`src/rtl/addsub_pipe.sv`:
```
// addsub_pipe: segmented-carry pipelined two's-complement adder/subtractor with valid/ready backpressure.
// Optional feature macro ADDSUB_SATURATE_EN clamps overflowing results to the signed limit.
module addsub_pipe #(
  parameter int WIDTH = 8,
  parameter int NSEG  = 2
) (
  input  logic             ck,
  input  logic             rst_n,
  input  logic             in_valid,
  output logic             in_ready,
  input  logic [WIDTH-1:0] a,
  input  logic [WIDTH-1:0] b,
  input  logic [1:0]       op,
  input  logic             cin,
  output logic             out_valid,
  input  logic             out_ready,
  output logic [WIDTH-1:0] sum,
  output logic             cout,
  output logic             ovf
);

  localparam int               SEG_W    = WIDTH / NSEG;
  localparam logic [WIDTH:0]   ONE      = 1;
  localparam logic [WIDTH-1:0] SEG_MASK = WIDTH'((ONE << SEG_W) - ONE);

  if (WIDTH < 2 || NSEG < 1 || (WIDTH % NSEG) != 0) begin : g_bad_params
    $error("addsub_pipe: WIDTH must be >= 2 and a multiple of NSEG");
  end

  logic             en;
  logic             src_vld [NSEG];
  logic [WIDTH-1:0] src_acc [NSEG];
  logic [WIDTH-1:0] src_bop [NSEG];
  logic             src_cry [NSEG];
  logic [WIDTH-1:0] nxt_acc [NSEG];
  logic             nxt_cry [NSEG];

  assign en       = ~out_valid | out_ready;
  assign in_ready = en;

  assign src_vld[0] = in_valid;
  assign src_acc[0] = a;
  assign src_bop[0] = op[0] ? ~b : b;
  assign src_cry[0] = op[1] ? cin : op[0];

  // The acc word holds finished result segments below the current stage and
  // untouched A segments above it, so one register serves as both skew and deskew.
  for (genvar k = 0; k < NSEG; k++) begin : g_stage
    logic [SEG_W:0] seg_sum;

    assign seg_sum = {1'b0, SEG_W'(src_acc[k] >> (k * SEG_W))}
                   + {1'b0, SEG_W'(src_bop[k] >> (k * SEG_W))}
                   + (SEG_W + 1)'(src_cry[k]);

    assign nxt_acc[k] = (src_acc[k] & ~(SEG_MASK << (k * SEG_W)))
                      | (WIDTH'(seg_sum[SEG_W-1:0]) << (k * SEG_W));
    assign nxt_cry[k] = seg_sum[SEG_W];

    if (k < NSEG - 1) begin : g_reg
      logic             vld_q;
      logic [WIDTH-1:0] acc_q;
      logic [WIDTH-1:0] bop_q;
      logic             cry_q;

      always_ff @(posedge ck or negedge rst_n) begin
        if (!rst_n) begin
          vld_q <= 1'b0;
          acc_q <= '0;
          bop_q <= '0;
          cry_q <= 1'b0;
        end else if (en) begin
          vld_q <= src_vld[k];
          acc_q <= nxt_acc[k];
          bop_q <= src_bop[k];
          cry_q <= nxt_cry[k];
        end
      end

      assign src_vld[k+1] = vld_q;
      assign src_acc[k+1] = acc_q;
      assign src_bop[k+1] = bop_q;
      assign src_cry[k+1] = cry_q;
    end
  end

  // The top segment of acc still carries A until the final stage, so its MSB is A's sign.
  logic             a_msb;
  logic             b_msb;
  logic             ovf_d;
  logic [WIDTH-1:0] raw;
  logic [WIDTH-1:0] sum_d;

  assign a_msb = src_acc[NSEG-1][WIDTH-1];
  assign b_msb = src_bop[NSEG-1][WIDTH-1];
  assign raw   = nxt_acc[NSEG-1];
  assign ovf_d = (a_msb == b_msb) & (raw[WIDTH-1] != a_msb);

`ifdef ADDSUB_SATURATE_EN
  assign sum_d = ovf_d ? {a_msb, {(WIDTH-1){~a_msb}}} : raw;
`else
  assign sum_d = raw;
`endif

  always_ff @(posedge ck or negedge rst_n) begin
    if (!rst_n) begin
      out_valid <= 1'b0;
      sum       <= '0;
      cout      <= 1'b0;
      ovf       <= 1'b0;
    end else if (en) begin
      out_valid <= src_vld[NSEG-1];
      sum       <= sum_d;
      cout      <= nxt_cry[NSEG-1];
      ovf       <= ovf_d;
    end
  end

endmodule

```
`config.mk`:
```
export PLATFORM = ihp-sg13g2
export DESIGN_NAME = addsub_pipe
export DESIGN_NICKNAME = d
export VERILOG_FILES = /design/src/rtl/addsub_pipe.sv
export SDC_FILE = /design/constraint.sdc
export NUM_CORES = 1
export LEC_CHECK = 0
export BUFFER_PORTS_ARGS = -buffer_cell sg13g2_buf_2
export CAP_MARGIN = 10
export CORE_AREA = 30 30 101 104
export DETAILED_ROUTE_END_ITERATION = 16
export DIE_AREA = 0 0 131 134
export PLACE_DENSITY = 0.84
export SETUP_SLACK_MARGIN = 0.4
export SLEW_MARGIN = 0
export SYNTH_ARGS = -nofsm -noshare
export SYNTH_HDL_FRONTEND = slang
export SYNTH_SLANG_ARGS = --single-unit
```
`constraint.sdc`:
```
create_clock -name ck -period 1.4 [get_ports ck]
set_clock_uncertainty 0.05 [all_clocks]
set_input_delay 0 -clock ck [delete_from_list [all_inputs] [get_ports ck]]
set_output_delay 0 -clock ck [all_outputs]
set_load 0.02 [all_outputs]
```
==> impl_metrics.ini, run 1 <==
[timing]
fanout_violations = 0
period_share_pct = 84.07
hold_violations = 0
timing_worst_slew_pin_value_ns = 0.2383
hold_ws_ns = 0.04097
maxSlewViolCount = 0
grt_setup_unrepaired = true
maxClockFrequency_ghz = 0.8496
worst_slew_margin_relative_to_its_limit_pct = 90.50
final.setup.tns_ns = 0
finalSetupViolCount = 0
fin_crit_ns = 1.177

[grt]
grt_antenna_before_repair = 0
grt_max_degree = 9
global_route_wire_length_before_repair_um = 8344
global_route.overflow_total = 0
gr_util_all_layers_pct = 4.203
via_count_of_the_first_global_routing_pass = 1318

[cells_and_area]
antenna_cells = 0
syn_to_final_growth_pct = 26.35
final_nets = 251
regArea_sq_um = 1230
multiInputGateArea_sq_um = 1366
post_route_cells_drive_above_1_share_pct = 25.76
post-route-cell-area_sq_um = 3402
fillCellCount = 239

[synth]
netlist_instances = 157
syn_nets = 180
yosysUniqueCellTypes = 25
ys.warnings.count = 1
seq_area_frac_synth_pct = 45.49
post_synth.cell_area_avg_sq_um = 17.15
synth_area_sq_um = 2693
ys_seq_elements = 25

[setup_path]
worst_setup_start_kind = flip-flop
cp_slowest_stage_delay_ns = 0.21
crit_type = reg -> reg
critical_path_required_ns = 1.42
worst-path-max-fanout = 4
crit_path_end_kind = flip-flop
crit_path_cell_trace = o21ai_1, a21oi_2, nor3_2, o21ai_1, buf_1, o21ai_1, a22oi_1
worst_ep_arrival_time_ns = 1.19
crit_top_cell = sg13g2_o21ai_1
worst_path_max_delay_cell = sg13g2_dfrbpq_2

[clock_tree]
cts_sinks = 25
clockBufferDepth = 2
clkTransAtPathRegs_ns = 0.05
clock_tree.htree_level_count = 2
clock_latency_ns = 0.19
clock-root-buffer = sg13g2_buf_4
cts_made_buffers = 5
cts_tree = done

[drt]
route.detailed.wl_per_inst_um = 24.66
post_detailed_route_drc_marker_count = 0
drt-total-wl_um = 5647
num_vias = 1336
detail_route.vias_per_cell = 5.834
route.antenna.remaining_nets = 0
drtPass1Iterations = 4
initialDrtViolationCount = 100

[die]
floorplan.tapcells = 0
dieHeight_um = 134
design.die.area_sq_um = 17550
initial_core_util_pct = 53.13
design.core.area_sq_um = 5068
io_pins = 35
std_cell_rows = 19
die_width_um = 131

[placement]
io_buffers = 34
postPlaceCellArea_sq_um = 3003
place.detailed.hpwl_um = 4350
gpl.final_weighted_congestion = 0.4939

[pwr]
power_density_nw_per_um2 = 628.3
ir_drop_mv = 3.148
cellLeakagePower_nw = 129.2

[job]
max-cap-violations = 0

[status]
status = finished, final reports clean

[min_path]
holdCritPathClass = in -> reg
==> placed cells by master (no fill, tap or decap), types with 5 or more instances in the layout <==
cell type and n:
sg13g2_nand2_1 16, sg13g2_dlygate4sd3_1 11, sg13g2_nand2b_1 5, sg13g2_o21ai_1 16
sg13g2_or2_1 6, sg13g2_buf_4 5, sg13g2_a21oi_2 5, sg13g2_a21oi_1 7
sg13g2_buf_1 20, sg13g2_dfrbpq_1 22, sg13g2_xnor2_1 15, sg13g2_xor2_1 8
sg13g2_inv_1 7, sg13g2_nor2_1 6, sg13g2_mux2_1 10, sg13g2_buf_2 40
==> stage by stage <==
stage | std cells | setup slack [ns] | utilization, % | power [mW]
2_1_floorplan | 157 | 0.3528 | - | 1.597
5_1_grt | 229 | 0.1450 | 67.13 | 2.242
4_1_cts | 227 | 0.2945 | 66.17 | 2.135
6_report | 229 | 0.2230 | 67.13 | 2.138
3_5_place_dp | 198 | 0.2275 | 59.26 | 1.795
3_3_place_gp | 198 | 0.2870 | 59.26 | 1.766
==> worst max-delay path: cells and delay by family (launching register included) <==
kind | cells | cell delay [ns]
buf+inv | 1 | 0.10
simple gates | 1 | 0.11
compound gates | 5 | 0.60
flops | 1 | 0.21
==> cell usage after synthesis <==
cell / count / area, sq um
sg13g2_dfrbpq_1: 25 / 1225
sg13g2_a21oi_1: 8 / 72.58
sg13g2_buf_16: 1 / 45.36
sg13g2_o21ai_1: 16 / 145.2
sg13g2_nor4_1: 4 / 43.55
sg13g2_buf_8: 1 / 23.59
sg13g2_nand2_1: 17 / 123.4
sg13g2_a22oi_1: 4 / 43.39
sg13g2_or4_1: 1 / 14.52
sg13g2_nor3_1: 3 / 27.22
sg13g2_xor2_1: 8 / 116.1
sg13g2_inv_1: 5 / 27.22
sg13g2_a21oi_2: 4 / 58.06
sg13g2_and3_1: 2 / 25.40
sg13g2_a21o_1: 3 / 38.10
sg13g2_buf_1: 4 / 29.03
sg13g2_buf_4: 1 / 14.52
sg13g2_a221oi_1: 1 / 14.52
sg13g2_mux2_1: 10 / 181.4
sg13g2_and2_1: 2 / 18.14
sg13g2_nor2b_1: 5 / 45.36
sg13g2_or2_1: 6 / 54.43
sg13g2_nand2b_1: 5 / 45.36
sg13g2_xnor2_1: 15 / 217.7
sg13g2_nor2_1: 6 / 43.55
==> state kept, by name, summed over array words and instances, names as in the netlist <==
signal and cells:
g_stage.g_reg.cry_q 1, cout 1, ovf 1, out_valid 1, g_stage.g_reg.acc_q 8, g_stage.g_reg.vld_q 1
sum 8, g_stage.g_reg.bop_q 4
==> cell type report <==
cell class                 instances  area share (%)
clock buffer                       5           2.133
inverter                           5          0.8533
multi-input combinational        120           40.16
timing repair buffer              71           20.21
clock inverter                     3          0.4800
sequential                        25           36.16
==> repair_timing <==
action / in CTS / in global routing
hold buffers: 10 / 1
pin swaps: 5 / 8
setup endpoints to repair: 7 / 11
hold endpoints to repair: 10 / 1
resized for setup: 4 / 6
setup buffers: 11 / 1
==> cells by family (layout without fill, tap and decap cells) <==
logic type                count (synthesis)  in the layout  synth area share, %
buffers and inverters                    12             84                5.189
muxes                                    10             10                6.739
xor gates and xnor gates                 23             23                12.40
DFF                                      25             25                45.49
and+or+nand+nor                          51             51                16.38
AOI/OAI and AO/OA                        36             36                13.81
==> where the power goes <==
group / internal, mW / switching [mW]
registers: 1.20 / 0.0732
clock network: 0.138 / 0.153
logic: 0.283 / 0.295
==> final timing paths <==
check                           cells after the start                   start  slack, ns                        end
worst max-delay path                                7  g_stage[0].g_reg.cry_q       0.22                       cout
worst min-delay path                                4                    b[3]       0.04     g_stage[0].g_reg.cry_q
worst max register to register                      7  g_stage[0].g_reg.cry_q       0.22                       cout
worst min register to register                      1  g_stage[0].g_reg.vld_q       0.23                  out_valid
max in group asynchronous                           3                   rst_n       0.68  g_stage[0].g_reg.bop_q[4]
min in group asynchronous                           2                   rst_n       0.31                     sum[7]
==> per-layer routing <==
layer / part of all wire [%] / GRT usage (%) / routed length [um] / up-vias
Metal5: 0 / 0 / 0 / -
Metal4: 3.0 / 0 / 168 / 0
Metal3: 37 / 5.893 / 2070 / 43
Metal2: 60 / 11.67 / 3408 / 596
Metal1: - / - / - / 697
Note: power is estimated with default switching activity, not from simulation.
==> run 2, diff against run 1 <==
ABC_AREA = 1   (was default)
CORE_AREA = 30 30 102 105   (was 30 30 101 104)
DIE_AREA = 0 0 132 135   (was 0 0 131 134)
PLACE_DENSITY = 0.78   (was 0.84)
clock period = 1.05 ns   (was 1.4 ns; I/O delays follow)
==> run 2 against run 1 <==
Effect of this change:
- the run now ends with setup timing unresolved
- highest routed layer unchanged
- sequential share of layout area down 2.6 points
- die area increased by 1.5%
- critical path type unchanged
- non-clock buffer count grew 25
==> impl_metrics.ini, run 2 <==
[status]
status = complete, but fails checks
violations_in_the_final_reports = setup timing

[die]
dieHeight_um = 135
floorplan.tapcells = 0
design.die.area_sq_um = 17820
design.core.area_sq_um = 5137
die_width_um = 132
initial_core_util_pct = 45.81
io_pins = 35
std_cell_rows = 19

[setup_path]
count_of_buffer_and_inverter_cells_on_the_critical_path = 7
worst_ep_arrival_time_ns = 1.23
crit_path_cell_trace = buf_1, buf_4, nand2_2, inv_2, o21ai_1, buf_1, buf_1, buf_1, buf_1, nand2_1, o21ai_1
critical_path_required_ns = 1.07
worst_path_dominant_cell_family = buffers and inverters
crit_top_cell = sg13g2_buf_1
timing.critical_path.from = g_stage[0].g_reg.acc_q[4]
worst-path-max-fanout = 2
worst_setup_start_kind = flip-flop
crit_path_end_kind = flip-flop
worst_path_max_delay_cell = sg13g2_dfrbpq_2
crit_type = reg -> reg
cp_slowest_stage_delay_ns = 0.19
r2r_startpoint = g_stage[0].g_reg.acc_q[4]

[cells_and_area]
antenna_cells = 0
layout.cells.most_common = sg13g2_buf_2
post_route_cells_drive_above_1_share_pct = 38.40
final_nets = 259
post-route-cell-area_sq_um = 3663
layout.cells.most_common_list = sg13g2_buf_2, sg13g2_buf_1, sg13g2_dfrbpq_1, sg13g2_nand2_1
reg.largest.list = g_stage.g_reg.acc_q: 8 flops, sum: 8 flops, g_stage.g_reg.bop_q: 4 flops
syn_to_final_growth_pct = 55.67

[placement]
gpl.final_weighted_congestion = 0.5148
io_buffers = 34
place.detailed.hpwl_um = 3902
postPlaceCellArea_sq_um = 2742

[timing]
fanout_violations = 0
hold_violations = 0
hold_ws_ns = 0.04144
worst_slew_margin_relative_to_its_limit_pct = 89.74
grt_setup_unrepaired = true
post-route-worst-setup-slack_ns = -0.1574
maxSlewViolCount = 0
finalSetupViolCount = 6
fin_crit_ns = 1.207
period_share_pct = 115.0
timing_worst_slew_pin_value_ns = 0.2572
maxClockFrequency_ghz = 0.8282

[synth]
postSynth.topFlopCell = sg13g2_dfrbpq_1
post_synth.cell_area_avg_sq_um = 17.05
netlist_instances = 138
dominant_combinational_cell_family_by_area_after_synthesis = simple AND/OR/NAND/NOR gates
yosysUniqueCellTypes = 22
synth-xor-area-share_pct = 10.49
synth_area_sq_um = 2353
compound_gate_fraction_of_synth_area_pct = 8.942
ys.warnings.count = 1
ys_seq_elements = 25
synthSimpleGateAreaFrac_pct = 17.43
yosys.cell_count.top_type = sg13g2_dfrbpq_1
yosys_top_cell_by_area = sg13g2_dfrbpq_1
yosys-mux-area-fraction_pct = 4.626
seq_area_frac_synth_pct = 52.04
syn_nets = 161
synth_top_cells_by_count = sg13g2_dfrbpq_1, sg13g2_nand2_1, sg13g2_o21ai_1
top_cells_by_area_synth = sg13g2_dfrbpq_1, sg13g2_nand2_1, sg13g2_xnor2_1
synth_largest_type_area_fraction_pct = 52.04

[drt]
initialDrtViolationCount = 70
num_vias = 1309
post_detailed_route_drc_marker_count = 0
drt-total-wl_um = 6300
drtPass1Iterations = 4
route.detailed.wl_per_inst_um = 26.58
route.antenna.remaining_nets = 0
detail_route.vias_per_cell = 5.523

[min_path]
holdCritPathClass = in -> reg
source_of_the_worst_hold_timing_path = a[3]

[clock_tree]
cts_made_buffers = 5
clock_tree.htree_level_count = 2
clockBufferDepth = 2
clock-root-buffer = sg13g2_buf_4
cts_sinks = 25
clkTransAtPathRegs_ns = 0.05
clock_latency_ns = 0.20
cts_tree = done

[job]
max-cap-violations = 0

[pwr]
power_density_nw_per_um2 = 831.8
cellLeakagePower_nw = 131.4
ir_drop_mv = 7.551

[grt]
grt_max_degree = 9
gr_util_all_layers_pct = 4.242
grt_antenna_before_repair = 0
via_count_of_the_first_global_routing_pass = 1218
global_route.overflow_total = 0
global_route_wire_length_before_repair_um = 8179
run 2: changes by cell type after synthesis, sizes merged, moves of 3 or more:
cell and delta:
nor2 +4, nand3 +7, a22oi -3, o21ai -3, xor2 -3, mux2 -4, nor4 -4, nand2b -3
a21oi -5, or2 -6, nand2 +10, inv +7, xnor2 -3
run 2: cells by family (layout without fill, tap and decap cells):
kind of cell,after synthesis,in the layout
flops,25,25
buf+inv,17,116
simple gates,51,51
mux,6,6
xor+xnor,17,17
compound gates,22,22
run 2: path summary, 6_finish.rpt:
kind	to	slack (ns)	cells after the start
worst max-delay path	sum[5]	-0.16	11
worst min register to register	g_stage[0].g_reg.acc_q[3]	0.25	2
min in group asynchronous	sum[5]	0.13	2
max in group asynchronous	sum[7]	0.51	2
worst min-delay path	g_stage[0].g_reg.cry_q	0.04	4
worst max register to register	sum[5]	-0.16	11
run 2: per-layer routing:
layer	vias up	GRT usage (%)	wire, um
Metal5	-	0	0
Metal2	584	10.73	3350
Metal3	65	6.425	2390
Metal1	660	-	-
Metal4	0	0.4186	559
run 2: tightest hold or removal path, delay by kind of cell:
family	cells	cell delay (ns)
compound gates	1	0.05
simple gates	2	0.13
buf+inv	1	0.06
run 2: cell type report:
type	instances	area, sq um
repair buffers	96	1196
inverters	12	85.28
multi-input cells	96	1063
clock inverters	3	16.33
fillers	217	1473
flip-flops and latches	25	1230
clock buffers	5	72.58
run 2: stage by stage:
step | utilization [%] | instances | setup TNS, ns | total power [mW] | worst slack [ns]
2_1_floorplan | - | 138 | 0 | 2.101 | 0.08544
3_3_place_gp | 53.37 | 181 | 0 | 2.283 | 0.04236
3_5_place_dp | 53.37 | 181 | -0.2345 | 2.320 | -0.09175
4_1_cts | 64.61 | 229 | -0.07496 | 2.877 | -0.02646
5_1_grt | 71.32 | 237 | -1.080 | 3.185 | -0.2351
6_report | 71.32 | 237 | -0.6989 | 3.047 | -0.1574
run 2: timing repair:
| item | CTS | global route |
|---|---|---|
| setup buffers | 30 | 8 |
| resized for setup | 17 | 36 |
| hold buffers | 10 | 0 |
| cloned | 0 | 0 |
| endpoints found under the setup margin | 25 | 26 |
| pin swaps | 6 | 11 |
| endpoints found under the hold margin | 13 | 0 |
run 2: power breakdown:
part | switching (mW) | total (mW) | internal, mW
Combinational | 0.478 | 0.982 | 0.504
Sequential | 0.0925 | 1.67 | 1.57
Clock | 0.214 | 0.399 | 0.185
